**src/rtl/spi_pkg.sv**
```systemverilog
// Shared definitions for the SPI transaction arbiter and the spi_module it drives.
// Contents:
//   WORD_LEN_DEF / CNT_W_DEF : default word width and word-count width
//   state_t, ST_*            : arbiter FSM state encoding
package spi_pkg;

    localparam int WORD_LEN_DEF = 8;
    localparam int CNT_W_DEF    = 5;

    typedef logic [2:0] state_t;

    localparam state_t ST_IDLE      = 3'd0;
    localparam state_t ST_GRANT     = 3'd1;
    localparam state_t ST_KICK      = 3'd2;
    localparam state_t ST_WAIT_WORD = 3'd3;
    localparam state_t ST_FINISH    = 3'd4;

endpackage

```
**src/rtl/rr_arbiter.sv**
```systemverilog
// Combinational round-robin pick: first set request bit at or after the pointer,
// searching upward with wrap-around.
// Ports:
//   i_req   : request vector
//   i_ptr   : index of the highest-priority requester this round
//   o_gnt   : one-hot grant (all zero when nothing requests)
//   o_idx   : index of the granted requester
//   o_valid : at least one request is set
module rr_arbiter
    import spi_pkg::*;
#(
    parameter int N_REQ = 2,
    parameter int IDX_W = 1
) (
    input  logic [N_REQ-1:0] i_req,
    input  logic [IDX_W-1:0] i_ptr,
    output logic [N_REQ-1:0] o_gnt,
    output logic [IDX_W-1:0] o_idx,
    output logic             o_valid
);

    localparam logic [N_REQ-1:0] GNT_ONE = {{(N_REQ-1){1'b0}}, 1'b1};

    logic [IDX_W-1:0] w_cand;
    logic [IDX_W-1:0] w_idx;
    logic             w_found;

    // Walk the requesters starting at the pointer and keep the first hit.
    always_comb begin
        w_cand  = '0;
        w_idx   = '0;
        w_found = 1'b0;
        for (int i = 0; i < N_REQ; i++) begin
            w_cand = IDX_W'((int'(i_ptr) + i) % N_REQ);
            if (!w_found && i_req[w_cand]) begin
                w_found = 1'b1;
                w_idx   = w_cand;
            end else begin
                w_found = w_found;
            end
        end
        o_idx   = w_idx;
        o_valid = w_found;
        if (w_found) begin
            o_gnt = GNT_ONE << w_idx;
        end else begin
            o_gnt = '0;
        end
    end

endmodule

```
**src/rtl/spi_txn_arbiter.sv**
```systemverilog
// Shares one spi_module between N_REQ requesters. Grants round-robin, programs the
// word counts, launches each word with a process_next_word pulse, streams send
// words from the granted requester and returns received words. A per-word
// watchdog aborts a transaction whose word_done never arrives.
// Ports:
//   clk, rst                        : clock, asynchronous active-low reset
//   req_i / req_num_*_i / req_data_i: per-requester request, counts, current send word
//   gnt_o, send_ack_o, done_o, err_o: per-requester grant and 1-cycle status pulses
//   rcv_data_o, rcv_valid_o         : received word and its strobe
//   spi_*                           : connection to spi_module
module spi_txn_arbiter
    import spi_pkg::*;
#(
    parameter int N_REQ       = 2,
    parameter int WORD_LEN    = WORD_LEN_DEF,
    parameter int CNT_W       = CNT_W_DEF,
    parameter int TIMEOUT_CYC = 4095
) (
    input  logic                      clk,
    input  logic                      rst,
    input  logic [N_REQ-1:0]          req_i,
    input  logic [N_REQ*CNT_W-1:0]    req_num_send_i,
    input  logic [N_REQ*CNT_W-1:0]    req_num_rcv_i,
    input  logic [N_REQ*WORD_LEN-1:0] req_data_i,
    output logic [N_REQ-1:0]          gnt_o,
    output logic [N_REQ-1:0]          send_ack_o,
    output logic [WORD_LEN-1:0]       rcv_data_o,
    output logic                      rcv_valid_o,
    output logic [N_REQ-1:0]          done_o,
    output logic [N_REQ-1:0]          err_o,
    input  logic                      spi_ready_i,
    input  logic                      spi_word_done_i,
    input  logic [WORD_LEN-1:0]       spi_rcv_data_i,
    output logic                      spi_process_next_word_o,
    output logic [WORD_LEN-1:0]       spi_data_send_o,
    output logic [CNT_W-1:0]          spi_num_send_o,
    output logic [CNT_W-1:0]          spi_num_rcv_o
);

    localparam int IDX_W = (N_REQ > 1) ? $clog2(N_REQ) : 1;
    localparam int WD_W  = $clog2(TIMEOUT_CYC + 1);

    localparam logic [CNT_W-1:0] CNT_ZERO = '0;
    localparam logic [CNT_W-1:0] CNT_ONE  = CNT_W'(1);
    localparam logic [WD_W-1:0]  WD_ONE   = WD_W'(1);
    localparam logic [WD_W-1:0]  WD_LAST  = WD_W'(TIMEOUT_CYC - 1);
    localparam logic [IDX_W-1:0] IDX_ONE  = IDX_W'(1);
    localparam logic [IDX_W-1:0] IDX_LAST = IDX_W'(N_REQ - 1);

    state_t             r_state;
    logic [IDX_W-1:0]   r_rr_ptr;
    logic [IDX_W-1:0]   r_win;
    logic [CNT_W-1:0]   r_send_left;
    logic [CNT_W-1:0]   r_rcv_left;
    logic               r_cur_is_send;
    logic [WD_W-1:0]    r_wd;

    logic [N_REQ-1:0]   w_arb_gnt;
    logic [IDX_W-1:0]   w_arb_idx;
    logic               w_arb_valid;
    logic [CNT_W-1:0]   w_rcv_left_nxt;
    logic               w_more;
    logic               w_launch;

    logic [CNT_W-1:0]    w_num_send [N_REQ];
    logic [CNT_W-1:0]    w_num_rcv  [N_REQ];
    logic [WORD_LEN-1:0] w_data     [N_REQ];

    for (genvar g = 0; g < N_REQ; g++) begin : g_unpack
        assign w_num_send[g] = req_num_send_i[g*CNT_W +: CNT_W];
        assign w_num_rcv[g]  = req_num_rcv_i[g*CNT_W +: CNT_W];
        assign w_data[g]     = req_data_i[g*WORD_LEN +: WORD_LEN];
    end

    rr_arbiter #(
        .N_REQ (N_REQ),
        .IDX_W (IDX_W)
    ) u_rr_arbiter (
        .i_req   (req_i),
        .i_ptr   (r_rr_ptr),
        .o_gnt   (w_arb_gnt),
        .o_idx   (w_arb_idx),
        .o_valid (w_arb_valid)
    );

    // Remaining-word bookkeeping and the decision to launch another word this cycle.
    // A launch happens either straight out of GRANT or on a word_done that leaves work.
    always_comb begin
        if (!r_cur_is_send) begin
            w_rcv_left_nxt = r_rcv_left - CNT_ONE;
        end else begin
            w_rcv_left_nxt = r_rcv_left;
        end
        w_more = (r_send_left != CNT_ZERO) || (w_rcv_left_nxt != CNT_ZERO);
        if (r_state == ST_GRANT) begin
            w_launch = (r_send_left != CNT_ZERO) || (r_rcv_left != CNT_ZERO);
        end else if (r_state == ST_WAIT_WORD) begin
            w_launch = spi_word_done_i && w_more;
        end else begin
            w_launch = 1'b0;
        end
    end

    // Transaction FSM. Word-launch side effects are applied on the edge that enters
    // KICK so that process_next_word, the send word and send_ack appear together
    // one cycle after grant or word_done.
    always_ff @(posedge clk or negedge rst) begin
        if (!rst) begin
            r_state                 <= ST_IDLE;
            r_rr_ptr                <= '0;
            r_win                   <= '0;
            r_send_left             <= '0;
            r_rcv_left              <= '0;
            r_cur_is_send           <= 1'b0;
            r_wd                    <= '0;
            gnt_o                   <= '0;
            send_ack_o              <= '0;
            rcv_data_o              <= '0;
            rcv_valid_o             <= 1'b0;
            done_o                  <= '0;
            err_o                   <= '0;
            spi_process_next_word_o <= 1'b0;
            spi_data_send_o         <= '0;
            spi_num_send_o          <= '0;
            spi_num_rcv_o           <= '0;
        end else begin
            send_ack_o              <= '0;
            rcv_valid_o             <= 1'b0;
            done_o                  <= '0;
            err_o                   <= '0;
            spi_process_next_word_o <= 1'b0;

            case (r_state)
                ST_IDLE: begin
                    if (w_arb_valid && spi_ready_i) begin
                        gnt_o          <= w_arb_gnt;
                        r_win          <= w_arb_idx;
                        spi_num_send_o <= w_num_send[w_arb_idx];
                        spi_num_rcv_o  <= w_num_rcv[w_arb_idx];
                        r_send_left    <= w_num_send[w_arb_idx];
                        r_rcv_left     <= w_num_rcv[w_arb_idx];
                        r_rr_ptr       <= (w_arb_idx == IDX_LAST) ? '0 : w_arb_idx + IDX_ONE;
                        r_state        <= ST_GRANT;
                    end else begin
                        r_state <= ST_IDLE;
                    end
                end
                ST_GRANT: begin
                    r_state <= w_launch ? ST_KICK : ST_FINISH;
                end
                ST_KICK: begin
                    r_wd    <= '0;
                    r_state <= ST_WAIT_WORD;
                end
                ST_WAIT_WORD: begin
                    // word_done is checked first so it beats a same-cycle timeout
                    if (spi_word_done_i) begin
                        if (!r_cur_is_send) begin
                            rcv_data_o  <= spi_rcv_data_i;
                            rcv_valid_o <= 1'b1;
                        end
                        r_rcv_left <= w_rcv_left_nxt;
                        r_state    <= w_more ? ST_KICK : ST_FINISH;
                    end else if (r_wd == WD_LAST) begin
                        err_o       <= gnt_o;
                        gnt_o       <= '0;
                        r_send_left <= '0;
                        r_rcv_left  <= '0;
                        r_state     <= ST_IDLE;
                    end else begin
                        r_wd <= r_wd + WD_ONE;
                    end
                end
                ST_FINISH: begin
                    done_o  <= gnt_o;
                    gnt_o   <= '0;
                    r_state <= ST_IDLE;
                end
                default: begin
                    gnt_o   <= '0;
                    r_state <= ST_IDLE;
                end
            endcase

            if (w_launch) begin
                spi_process_next_word_o <= 1'b1;
                if (r_send_left != CNT_ZERO) begin
                    spi_data_send_o <= w_data[r_win];
                    send_ack_o      <= gnt_o;
                    r_send_left     <= r_send_left - CNT_ONE;
                    r_cur_is_send   <= 1'b1;
                end else begin
                    r_cur_is_send   <= 1'b0;
                end
            end
        end
    end

endmodule

```
**config.mk**
```make
export PLATFORM = asap7
export DESIGN_NAME = spi_txn_arbiter
export DESIGN_NICKNAME = d
export VERILOG_FILES = /design/src/rtl/spi_pkg.sv /design/src/rtl/rr_arbiter.sv /design/src/rtl/spi_txn_arbiter.sv
export SDC_FILE = /design/constraint.sdc
export NUM_CORES = 1
export LEC_CHECK = 0
export BUFFER_PORTS_ARGS = -buffer_cell BUFx2_ASAP7_75t_R
export CORE_ASPECT_RATIO = 0.8
export CORE_UTILIZATION = 60
export CORNER = BC
export DETAILED_ROUTE_END_ITERATION = 6
export PLACE_DENSITY = 0.87
export SLEW_MARGIN = 20
export SYNTH_ARGS = -nofsm -noshare
export SYNTH_HDL_FRONTEND = slang
export SYNTH_HIERARCHICAL = 1
export SYNTH_MINIMUM_KEEP_SIZE = 0
export SYNTH_SLANG_ARGS = --single-unit
export TNS_END_PERCENT = 50
```
**constraint.sdc**
```tcl
# times in ps, capacitances in fF
create_clock -name clk -period 470 [get_ports clk]
set_clock_uncertainty 10 [all_clocks]
set_input_delay 0 -clock clk [delete_from_list [all_inputs] [get_ports clk]]
set_output_delay 0 -clock clk [all_outputs]
set_load 3 [all_outputs]
```
# ---- Yosys cells after proc, flatten, opt, wreduce, memory -nomap -nowiden
# Index checks and enable logic that the tools add are counted.
dict set report word_totals {
  word_cells 116
  output_inout_bits 36
  in_bits 50
  regBits 64
}
dict set report classes {
  n_eq_ne 10
  n_addsub 5
  shift 1
  n_reduce_logical 19
  order_cmp 4
  bitwise_logic 4
  mux 56
}
# operator n
set op_table {}
lappend op_table {{$mux W5} 15}
lappend op_table {{$mux W12} 2}
lappend op_table {{$mux W8} 3}
lappend op_table {{$pmux W12 S2} 1}
lappend op_table {{$mux W2} 10}
lappend op_table {{$pmux W5 S2} 2}
lappend op_table {{$mux W1} 17}
lappend op_table {{$reduce_bool A5 Y1} 3}
lappend op_table {{$add A12 B1 Y12 const B} 1}
lappend op_table {{$eq A12 B12 Y1 const B} 1}
lappend op_table {{$mux W3} 4}
lappend op_table {{$pmux W3 S4} 1}
lappend op_table {{$sub A5 B1 Y5 const B} 2}
lappend op_table {{$reduce_and A3 Y1} 3}
lappend op_table {{$eq A3 B2 Y1 const B} 2}
lappend op_table {{$ne A2 B2 Y1 const B} 3}
lappend op_table {{$pmux W2 S3} 1}
lappend op_table {{$ge A2 B2 Y1 const B} 2}
lappend op_table {{$lt A1 B2 Y1 const B} 2}
lappend op_table {{$not A1 Y2} 2}
lappend op_table {{$reduce_and A2 Y1} 2}
lappend op_table {{$reduce_and A4 Y1} 1}
lappend op_table {{$reduce_bool A2 Y1} 2}
lappend op_table {{$eq A3 B1 Y1 const B} 1}
lappend op_table {{other kinds (11)} 16}

# ---- Longest topological paths before layout
# Gate-level depths: netlist of run 1.
dict set report logic_depth {
  word_depth 14
  ltp_mapped 8
  depth_no_buf 7
}

# ---- Hierarchy
# The synthesis of run 1 kept the hierarchy.
# mod instances area_per_inst_um2 cells_per_inst seq_area_each_um2
set modules_own_cells {}
lappend modules_own_cells {spi_txn_arbiter 1 50.286 360 24.261}
lappend modules_own_cells {rr_arbiter 1 0.467 5 0.000}

# ---- Worst setup path after synthesis of run 1
# OpenSTA, ideal clock, no wires.
dict set report synth_timing {
  path_type {reg2reg}
  from {register r_state[2]}
  to {register r_state[2]}
  required_time_ps 445.0
  setup_slack_ps 263.5
  setup_ps 15.0
  synth_period_minus_slack_ps 206.5
  path_stages_with_launch 7
  t_arrival_ps 181.6
  path_buffers 1
  path_cell_list {DFFASRHQNx1 INVx2 OR3x4 NOR2x1 BUFx2 AO21x1 AND4x1}
}
dict set report synth_via {
  elab_chain_len 5
  elab_cells_between_ends 9
  classes_between {eq/ne (4); mux (4); reduce/logical (1)}
}
# element line
set synth_lines {}
lappend synth_lines {{from (decl)} spi_txn_arbiter.sv:50} ;# state_t r_state;
lappend synth_lines {{from (signal assigned)} spi_txn_arbiter.sv:149} ;# r_state <= w_launch ? ST_KICK : ST_FINISH;
lappend synth_lines {{from (signal assigned)} spi_txn_arbiter.sv:163} ;# r_state <= w_more ? ST_KICK : ST_FINISH;
lappend synth_lines {{$eq A3 B2 Y1} {spi_txn_arbiter.sv:97, spi_txn_arbiter.sv:133}}
lappend synth_lines {{$mux W1} spi_txn_arbiter.sv:97} ;# end else if (r_state == ST_WAIT_WORD) begin
lappend synth_lines {{$mux W1} spi_txn_arbiter.sv:95} ;# if (r_state == ST_GRANT) begin
lappend synth_lines {{$mux W3} spi_txn_arbiter.sv:149}
lappend synth_lines {{$pmux W3 S4} spi_txn_arbiter.sv:133} ;# case (r_state)
# Parallel ways exist; a longest one is shown, timed or not.
# A chain may end at the register's enable or synchronous reset.

# ---- Worst setup path after layout of run 1
dict set report layout_timing {
  from {register r_state[1]}
  to {register r_rcv_left[1]}
}
dict set report layout_via {
  elab_chain_len 3
  elab_cells_between_ends 7
  classes_between {eq/ne (3); mux (1); reduce/logical (3)}
}
# element line
set layout_lines {}
lappend layout_lines {{$eq A3 B2 Y1 or $logic_not A3 Y1 (tied branches)} spi_txn_arbiter.sv:133}
lappend layout_lines {{$ne A3 B2 Y1 (no line), or another cell as far along} n/a}
lappend layout_lines {{$reduce_and A3 Y1 (no line)} n/a}
lappend layout_lines {{to (signal assigned)} spi_txn_arbiter.sv:141} ;# r_rcv_left <= w_num_rcv[w_arb_idx];
lappend layout_lines {{to (signal assigned)} spi_txn_arbiter.sv:162} ;# r_rcv_left <= w_rcv_left_nxt;
lappend layout_lines {{to (decl)} spi_txn_arbiter.sv:54} ;# logic [CNT_W-1:0] r_rcv_left;
# Parallel ways exist; a longest one is shown, timed or not.

==> results of run 1 <==
[per-layer routing]
metal / routed length (µm) / part of all wire (%) / vias to the layer above
M4: 165 / 12 / 83
M7: 0 / 0 / -
M3: 729 / 54 / 445
M6: 0 / 0 / 0
M5: 71 / 5.3 / 0
M1: - / - / 1690
M2: 376 / 28 / 2393
[cell families (layout without fill, tap and decap cells)]
group                  count (synthesis)  after routing  synth area share [%]
buffers and inverters                 85            296                 8.704
flip-flops                            64             64                 47.80
AO/OA/AOI/OAI                         92             92                 19.48
XOR/XNOR                               9              9                 2.844
other                                  1             64               0.08618
AND/OR/NAND/NOR                      114            114                 21.09
[metrics by stage]
| step | util (%) | hold WS, ps |
|---|---|---|
| 3_5_place_dp | 72.79 | 6.715 |
| 6_report | 85.94 | 2.921 |
| 5_1_grt | 85.94 | 0.02111 |
| 2_1_floorplan | - | -26.90 |
| 3_3_place_gp | 72.79 | 6.493 |
| 4_1_cts | 85.15 | -9.779 |
[worst min path at each step]
stage	startpoint	end	slack, ps	depth (start not counted)
after global routing	req_num_rcv_i[6]	r_rcv_left[1]	0.02	5
final	req_num_rcv_i[6]	r_rcv_left[1]	3	5
after global placement	spi_rcv_data_i[0]	rcv_data_o[0]	6	2
after floorplan	rst	done_o[0]	-27	0
after CTS	req_data_i[12]	spi_data_send_o[4]	-10	6
after detailed placement	spi_rcv_data_i[0]	rcv_data_o[0]	7	2
[cell usage in the layout (no fill, tap or decap), drive strengths merged]
cell and count:
AO22 3, AND2 29, NAND3 1, NAND2 18
BUF 223, AOI21 15, AOI22 1, OR5 1
AND4 9, AND5 5, AOI211 1, AND3 22
OAI22 1, AO21 33, INV 73, NOR2 10
AO32 6, OA22 1, OA211 12, XOR2 2
DFFASRHQN 64, XNOR2 7, OR2 6, AO221 1
OA21 11, OR4 7, OAI21 7, OR3 6
TIEHI 64
[final cells by class]
class | count | area (µm²)
sequential | 64 | 24.26
multi-input combinational | 215 | 22.03
timing repair buffer | 210 | 15.31
fill | 302 | 11.62
inverter | 70 | 3.135
tie | 64 | 2.799
tap | 60 | 1.750
clock buffer | 13 | 1.531
clock inverter | 3 | 0.2333
[power breakdown]
part           internal (mW)  switching, mW  total (mW)  leakage [nW]
logic                  0.269          0.292       0.561          27.0
registers              0.284         0.0763       0.361          7.11
clock network         0.0815         0.0768       0.158          1.39
[flip-flops by register name, indices dropped and copies added, names as in the netlist, 2 cells and up]
register and flops:
done_o 2, err_o 2, gnt_o 2, r_rcv_left 5, r_send_left 5, r_state 3, r_wd 12, rcv_data_o 8
send_ack_o 2, spi_data_send_o 8, spi_num_rcv_o 5, spi_num_send_o 5
[critical path, cell delays in order, from the launching register on]
cell,delay [ps]
DFFASRHQNx1,70
AND3x1,35
NAND2x1,37
AOI22x1,51
AOI21x1,15
OR3x2,25
[what timing repair did]
action | 4_1_cts | 5_1_grt
endpoints found under the hold margin | 109 | 13
setup endpoints to repair | 0 | 0
hold buffers | 116 | 9
==> qor.yml, run 1 <==
cts_buffer_depth: 2
cts_tree: "built"
p_per_area_mw_per_mm2: 15200
slew_headroom_pct: 41.53
grt_pass1_wl_um: 2009
route.detailed.drc: 0
gp_congestion: 0.5447
numCtsBuffers: 9
fin_nets: 684
yosysSeqAreaShare_pct: 47.80
setup_ws_ps: 219.5
layout_worst_path_cycle_share_pct: 53.31
use_m3_pct: 28.50
gr-total-overflow: 0
detail_route.iter0.violations: 93
area_delta_synth_final_pct: 39.99
rsz0062_at_grt: "no"
die_x_um: 12.28
dp.cells: 558
crit-reg2reg-launch: "r_state[1]"
ant_nets: 0
status: "completed"
root_buffer: "BUFx2"
cts_resized: 0
max_freq_mhz: 3991
ys_warn_count: 33
cp-endpoint: "r_rcv_left[1]"
startpoint: "r_state[1]"
final.min_clock_period_ps: 250.5
start_util_pct: 61.39
diodes: 0
critPathArrivalTime_ps: 282
wirelength_um: 1343
synth_ff_type: "DFFASRHQNx1"
clk_pin_slew_worst_paths_ps: 24
busiest_layer: "M3"
timing.rr.end: "r_rcv_left[1]"
avgSynthCellArea_um2: 0.1390
syn-cell-area_um2: 50.75
grt_start_max_net_pins: 55
via_per_inst: 6.597
dieArea_um2: 125.6
dp_slack_ps: 227.2
grt_pass1_vias: 4266
synth_common_cells: "INVx1 (67), DFFASRHQNx1 (64), AO21x1 (32)"
yosysTopAreaCell: "DFFASRHQNx1"
synth_top_area_share_pct: 47.80
tns_ps: 0
grt_use_m2_pct: 25.31
vias: 4611
maxCapViolCount: 0
htree_levels: 3
drtPass1Iterations: 4
tightest_slew_ps: 187.1
finalPower_mw: 1.080
dp_hpwl_um: 760.5
cts_setup_buffers: 0
min_path_type: "input port to flop"
synth_cells: 365
die_h_um: 10.23
grt_usage_pct: 12.69
path_max_fanout: 14
crit_required_ps: 501
drive_gt1_share_pct: 48.20
synth_seq_cells: 64
ios: 86
p_leak_nw: 35.53
setup_viol: 0
fin_cells: 699
core_area_um2: 82.67
max-vdd-ir-drop_v: 0.006125
cts.sinks: 64
rows: 30
grt_util_m4_pct: 3.257
report.final.slew_viol_count: 0
hold_violations: 0
fin_area_um2: 71.05
io_buffers: 85
rrSetupSlack_ps: 219
synthArstFlopShare_pct: 100.0
dpl_cell_area_um2: 60.17
ys_top_cells_by_area: "DFFASRHQNx1 (48%), INVx1 (5.8%), AO21x1 (5.5%)"
cp-start-kind: "flop"
path_class: "flop to flop"
wire_per_inst_um: 1.921
synth.most_common_cell: "INVx1"
ys_types: 40
insertion_delay_ps: 46
endpoint_kind: "flop"
r2r_cells: 5
No activity file was read; power rests on OpenSTA's default activity.
==> inputs of run 2 (changes only) <==
--- a/config.mk
+++ b/config.mk
@@ -7,10 +7,10 @@
 export LEC_CHECK = 0
 export BUFFER_PORTS_ARGS = -buffer_cell BUFx2_ASAP7_75t_R
 export CORE_ASPECT_RATIO = 0.8
-export CORE_UTILIZATION = 60
+export CORE_UTILIZATION = 55
 export CORNER = BC
 export DETAILED_ROUTE_END_ITERATION = 6
-export PLACE_DENSITY = 0.87
+export PLACE_DENSITY = 0.81
 export SLEW_MARGIN = 20
 export SYNTH_ARGS = -nofsm -noshare
 export SYNTH_HDL_FRONTEND = slang
==> constraint.sdc (replaced) <==
# times in ps, capacitances in fF
create_clock -name clk -period 250 [get_ports clk]
set_clock_uncertainty 10 [all_clocks]
set_input_delay 0 -clock clk [delete_from_list [all_inputs] [get_ports clk]]
set_output_delay 0 -clock clk [all_outputs]
set_load 3 [all_outputs]
==> run 2 against run 1 <==
Via count down 0.61%. Clock power is 110% higher. Power rose by 92%. Largest cell class unchanged. Highest routed layer unchanged.
==> qor.yml, run 2 (synthesized netlist as in run 1, its figures left out) <==
max_freq_mhz: 4090  # +2.5%
diodes: 0  # unchanged
sequentialPowerShare_pct: 31.6  # -1.8 points
hold_violations: 0  # unchanged
numCtsBuffers: 9  # unchanged
gp_congestion: 0.5272  # -3.2%
report.final.slew_viol_count: 0  # unchanged
grt_pass1_wl_um: 1947  # -3.1%
cts_tree: "built"
grt_usage_pct: 11.16  # -1.5 points
path_class: "flop to flop"
vias: 4583  # -0.61%
setup_ws_ps: 5.502  # -214.0 ps
final.min_clock_period_ps: 244.5  # -6.038 ps
core_area_um2: 89.49  # +8.3%
htree_levels: 3  # unchanged
use_m3_pct: 24.28  # -4.2 points
combPwrFrac_pct: 52.3  # +0.3 points
max-vdd-ir-drop_v: 0.01403  # +130%
ant_nets: 0  # unchanged
finalPower_mw: 2.078  # +92%
via_per_inst: 6.455  # -2.1%
tightest_slew_ps: 127.0  # -60.09 ps
seq_area_um2: 24.26  # unchanged
grt_util_m4_pct: 2.869  # -0.39 points
max_flop_register: "r_wd"
busiest_layer: "M3"
cp-start-kind: "flop"
drive_gt1_share_pct: 48.92  # +0.72 points
grt_pass1_vias: 4195  # -1.7%
p_per_area_mw_per_mm2: 28830  # +90%
status: "completed"
area_delta_synth_final_pct: 42.03
io_buffers: 85  # unchanged
reg.largest.list: "r_wd x12, rcv_data_o x8, spi_data_send_o x8"
grt_start_max_net_pins: 50  # -9.1%
drtPass1Iterations: 3  # -1
power.switching_uw: 844.7  # +90%
cts_buffer_depth: 2  # unchanged
cts_resized: 0  # unchanged
power_frac_clock_pct: 16.2  # +1.5 points
tns_ps: 0  # unchanged
start_util_pct: 56.71  # -4.7 points
multi_input_area_um2: 22.03  # unchanged
path_max_fanout: 15  # +1
mostFrequentLayoutCells: "BUFx2 (213), INVx1 (67), DFFASRHQNx1 (64), TIEHIx1 (64), AO21x1 (32)"
dp_hpwl_um: 775.7  # +2.0%
fillers: 371  # +23%
ios: 86  # unchanged
layout_worst_path_cycle_share_pct: 97.80  # +44 points
die_h_um: 10.59  # +3.6%
wire_per_inst_um: 1.813  # -5.7%
slew_headroom_pct: 60.30  # +19 points
critPathArrivalTime_ps: 268  # -14 ps
route.detailed.drc: 0  # unchanged
min_path_type: "input port to flop"
grt_use_m2_pct: 23.56  # -1.7 points
largest_reg_flops: 12  # unchanged
rsz0062_at_grt: "no"
dp_slack_ps: 20.68  # -206.5 ps
fin_nets: 693  # +1.3%
dieArea_um2: 134.9  # +7.4%
rows: 31  # +3.3%
insertion_delay_ps: 47  # about the same
endpoint_kind: "flop"
detail_route.iter0.violations: 94  # +1.1%
clk_pin_slew_worst_paths_ps: 18  # -6 ps
crit_required_ps: 273  # -228 ps
maxCapViolCount: 0  # unchanged
final_common_cell: "BUFx2"
cts.sinks: 64  # unchanged
p_leak_nw: 36.45  # +2.6%
root_buffer: "BUFx4"
setup_viol: 0  # unchanged
switching_share_pct: 40.64  # -0.55 points
cts_setup_buffers: 0  # unchanged
wirelength_um: 1287  # -4.2%
p_int_mw: 1.234  # +94%
gr-total-overflow: 0  # unchanged
die_x_um: 12.74  # +3.7%
==> run 2: cell count changes in the layout (fill, tap and decap cells not counted) <==
cell	before	now
BUFx2	219	213
INVx3	2	1
INVx5	0	3
BUFx8	1	0
BUFx3	0	6
INVx4	2	1
BUFx4	0	9
==> run 2: power by group through the flow <==
stage | clock network, mW | logic, mW | registers [mW]
5_1_grt | 0.345 | 1.13 | 0.663
4_1_cts | 0.334 | 1.05 | 0.652
3_5_place_dp | 0 | 0.918 | 0.660
6_report | 0.336 | 1.09 | 0.656
3_3_place_gp | 0 | 0.905 | 0.657
2_1_floorplan | 0 | 0.780 | 0.629
==> run 2: per-layer routing <==
layer	share of wire (%)	wire (µm)	vias up
M7	0	0	-
M6	0	0	0
M5	4.3	55	0
M4	11	148	65
M3	53	683	400
M2	31	400	2410
M1	-	-	1708
==> run 2: final timing paths <==
path                              startpoint                 to  slack (ps)  cells past startpoint
setup / recovery                  r_state[1]      rcv_data_o[5]           6                      6
hold / removal              req_num_rcv_i[6]      r_rcv_left[1]           2                      5
setup reg to reg                  r_state[1]      rcv_data_o[5]           6                      6
hold reg to reg            spi_num_send_o[3]  spi_num_send_o[3]          29                      1
max in group asynchronous                rst           err_o[0]         190                      5
min in group asynchronous                rst         r_state[1]           3                      5
==> run 2: area by class of cell <==
cell class,count,share of cell area (%)
tie,64,3.883
inverter,70,4.349
timing repair buffer,219,22.27
tap,62,2.508
sequential,64,33.66
clock buffer,12,2.245
clock inverter,4,0.5259
multi-input combinational,215,30.56
==> run 2: timing repair <==
item                                    4_1_cts  5_1_grt
endpoints found under the setup margin        0        0
hold buffers                                118       10
endpoints found under the hold margin        68       10
==> run 2: metrics by stage <==
step	hold slack, ps	instance area [µm²]	cells	util, %
5_1_grt	1.928	72.08	710	80.55
3_5_place_dp	-4.736	60.75	566	67.89
3_3_place_gp	-4.593	60.75	566	67.89
4_1_cts	-9.624	71.35	700	79.73
2_1_floorplan	-26.90	53.51	428	-
6_report	2.377	72.08	710	80.55
==> run 2: critical path, cell delays in order, from the launching register on <==
cell,delay [ps]
DFFASRHQNx1,69
OR3x4,46
NOR2x1,36
AND3x1,23
BUFx2,14
AO21x1,13
BUFx2,15
==> inputs of run 3 (changes only) <==
--- a/config.mk
+++ b/config.mk
@@ -7,10 +7,10 @@
 export LEC_CHECK = 0
 export BUFFER_PORTS_ARGS = -buffer_cell BUFx2_ASAP7_75t_R
 export CORE_ASPECT_RATIO = 0.8
-export CORE_UTILIZATION = 55
+export CORE_UTILIZATION = 50
 export CORNER = BC
 export DETAILED_ROUTE_END_ITERATION = 6
-export PLACE_DENSITY = 0.81
+export PLACE_DENSITY = 0.78
 export SLEW_MARGIN = 20
 export SYNTH_ARGS = -nofsm -noshare
 export SYNTH_HDL_FRONTEND = slang
==> constraint.sdc (replaced) <==
# times in ps, capacitances in fF
create_clock -name clk -period 200 [get_ports clk]
set_clock_uncertainty 10 [all_clocks]
set_input_delay 0 -clock clk [delete_from_list [all_inputs] [get_ports clk]]
set_output_delay 0 -clock clk [all_outputs]
set_load 3 [all_outputs]
==> run 3 against run 2 <==
Fmax increased by 23%. Critical path depth increased by 2. Die area increased by 8.2%. Sequential share of layout area decreased by 1.9 points. First-iteration DRC count decreased by 48%. Critical path type unchanged.
==> qor.yml, run 3 (synthesized netlist as in run 1, its figures left out) <==
cts_buffer_depth: 2  # unchanged
final_common_cell: "BUFx2"
vias: 4585  # +0.044%
holdPathStages: 6  # +1
holdWs_ps: 1.386  # -0.9910 ps
cp_top_family: "compound AO/OA/AOI/OAI gates"
max-vdd-ir-drop_v: 0.01800  # +28%
largest_reg_flops: 12  # unchanged
mostFrequentLayoutCells: "BUFx2 (212), INVx1 (65), DFFASRHQNx1 (64), TIEHIx1 (64), BUFx3 (41)"
numCtsBuffers: 9  # unchanged
grt_start_max_net_pins: 39  # -22%
grt_pass1_vias: 4539  # +8.2%
crit_path_cell_trace: "INVx1 -> OA21x2 -> BUFx6f -> AND2x4 -> AO21x1 -> BUFx2 -> AO32x1 -> AO22x2"
rsz0062_at_grt: "yes"
start_util_pct: 50.71  # -6.0 points
wirelength_um: 1217  # -5.4%
seq_area_um2: 24.26  # unchanged
diodes: 0  # unchanged
drive_gt1_share_pct: 52.40  # +3.5 points
critPathArrivalTime_ps: 232  # -36 ps
timing.rr.end: "r_rcv_left[0]"
crit_slowest_cell: "DFFASRHQNx1"
io_buffers: 85  # unchanged
hold_violations: 0  # unchanged
setup_ws_ps: 0.4376  # -5.065 ps
fin_area_um2: 76.34  # +5.9%
rrSetupSlack_ps: 0.4  # -5 ps
crit-reg2reg-launch: "r_rr_ptr"
min_path_type: "input port to flop"
dpl_cell_area_um2: 63.58  # +4.7%
grt_usage_pct: 10.37  # -0.79 points
gr-total-overflow: 0  # unchanged
maxCapViolCount: 0  # unchanged
setup_viol: 0  # unchanged
p_per_area_mw_per_mm2: 34930  # +21%
p_leak_nw: 41.38  # +14%
cts.sinks: 64  # unchanged
dieArea_um2: 146.1  # +8.2%
detail_route.iter0.violations: 49  # -48%
root_buffer: "BUFx4"
hold_path_startpoint: "spi_rcv_data_i[7]"
clk_pin_slew_worst_paths_ps: 16  # -2 ps
fin_cells: 753  # +6.1%
report.final.slew_viol_count: 0  # unchanged
die_x_um: 13.26  # +4.1%
layout_worst_path_cycle_share_pct: 99.78  # +2.0 points
tightest_slew_ps: 101.8  # -25.27 ps
fin_nets: 732  # +5.6%
grt_pass1_wl_um: 1991  # +2.3%
gp_congestion: 0.5652  # +7.2%
final.min_clock_period_ps: 199.6  # -44.94 ps
ios: 86  # unchanged
die_h_um: 11.01  # +4.0%
htree_levels: 3  # unchanged
cpPeakStageDelay_ps: 44  # -25 ps
via_per_inst: 6.089  # -5.7%
insertion_delay_ps: 46  # about the same
cts_tree: "built"
status: "completed"
dp_slack_ps: -1.820  # -22.50 ps
route.detailed.drc: 0  # unchanged
wire_per_inst_um: 1.616  # -11%
multi_input_area_um2: 22.47  # +2.0%
path_buf_inv: 3  # +1
r2r_cells: 8  # +2
reg.largest.list: "r_wd x12, rcv_data_o x8, spi_data_send_o x8"
slew_headroom_pct: 68.20  # +7.9 points
rows: 33  # +6.5%
dp.cells: 597  # +5.5%
path_max_fanout: 9  # -6
drtPass1Iterations: 4  # +1
fillers: 445  # +20%
area_delta_synth_final_pct: 50.42
ant_nets: 0  # unchanged
dp_hpwl_um: 781.7  # +0.77%
max_freq_mhz: 5011  # +23%
endpoint_kind: "flop"
path_class: "flop to flop"
cp-start-kind: "flop"
core_area_um2: 100.1  # +12%
min_to: "rcv_data_o[7]"
max_flop_register: "r_wd"
crit_required_ps: 232  # -41 ps
run 3: worst max-delay path by stage:
stage | startpoint | depth (start not counted) | endpoint | slack, ps
after floorplan | r_rcv_left[0] | 6 | r_send_left[4] | 0.08
after global placement | r_state[0] | 5 | spi_data_send_o[0] | 2
after detailed placement | r_state[2] | 5 | rcv_data_o[0] | -2
after CTS | r_state[2] | 5 | r_rcv_left[3] | -3
after global routing | r_state[2] | 5 | rcv_data_o[5] | -2
final | r_rr_ptr | 8 | r_rcv_left[0] | 0.4
run 3: timing repair:
item                       4_1_cts  5_1_grt
setup buffers                    4       10
hold buffers                   124        1
resized for setup                1        6
pin swaps                        0        9
hold endpoints to repair        81        1
gates cloned                     0        1
setup endpoints to repair       20       41
run 3: layer usage:
layer,track usage (%),routed length [µm]
M3,22.27,628
M4,3.656,143
M2,21.34,400
M6,0,0
M7,0,0
M5,3.307,45
run 3: layout make-up:
class                      instances  area share (%)
sequential                        64           31.78
multi-input combinational        216           29.43
timing repair buffer             257           25.90
inverter                          70           4.144
tie                               64           3.667
tap                               66           2.521
clock buffer                      15           2.464
clock inverter                     1         0.09549
run 3: worst reg2reg max path, stage delays in order (launching register included):
cell and delay [ps]:
DFFASRHQNx1 44, INVx1 10, OA21x2 25, BUFx6f 18
AND2x4 18, AO21x1 16, BUFx2 15, AO32x1 22
AO22x2 18
run 3: power breakdown:
group          internal (mW)  leakage (nW)  switching, mW
combinational          0.725          32.7          0.749
sequential             0.670          7.11          0.114
clock                  0.234          1.58          0.174
total                   1.63          41.4           1.04
run 3: per-stage QoR:
stage / TNS, ps / power (mW) / util [%]
after global placement: 0 / 2.069 / 63.53
after floorplan: 0 / 1.764 / -
after global routing: -15.53 / 2.739 / 76.28
final: 0 / 2.666 / 76.28
after detailed placement: -5.617 / 2.088 / 63.53
after CTS: -7.192 / 2.593 / 74.93
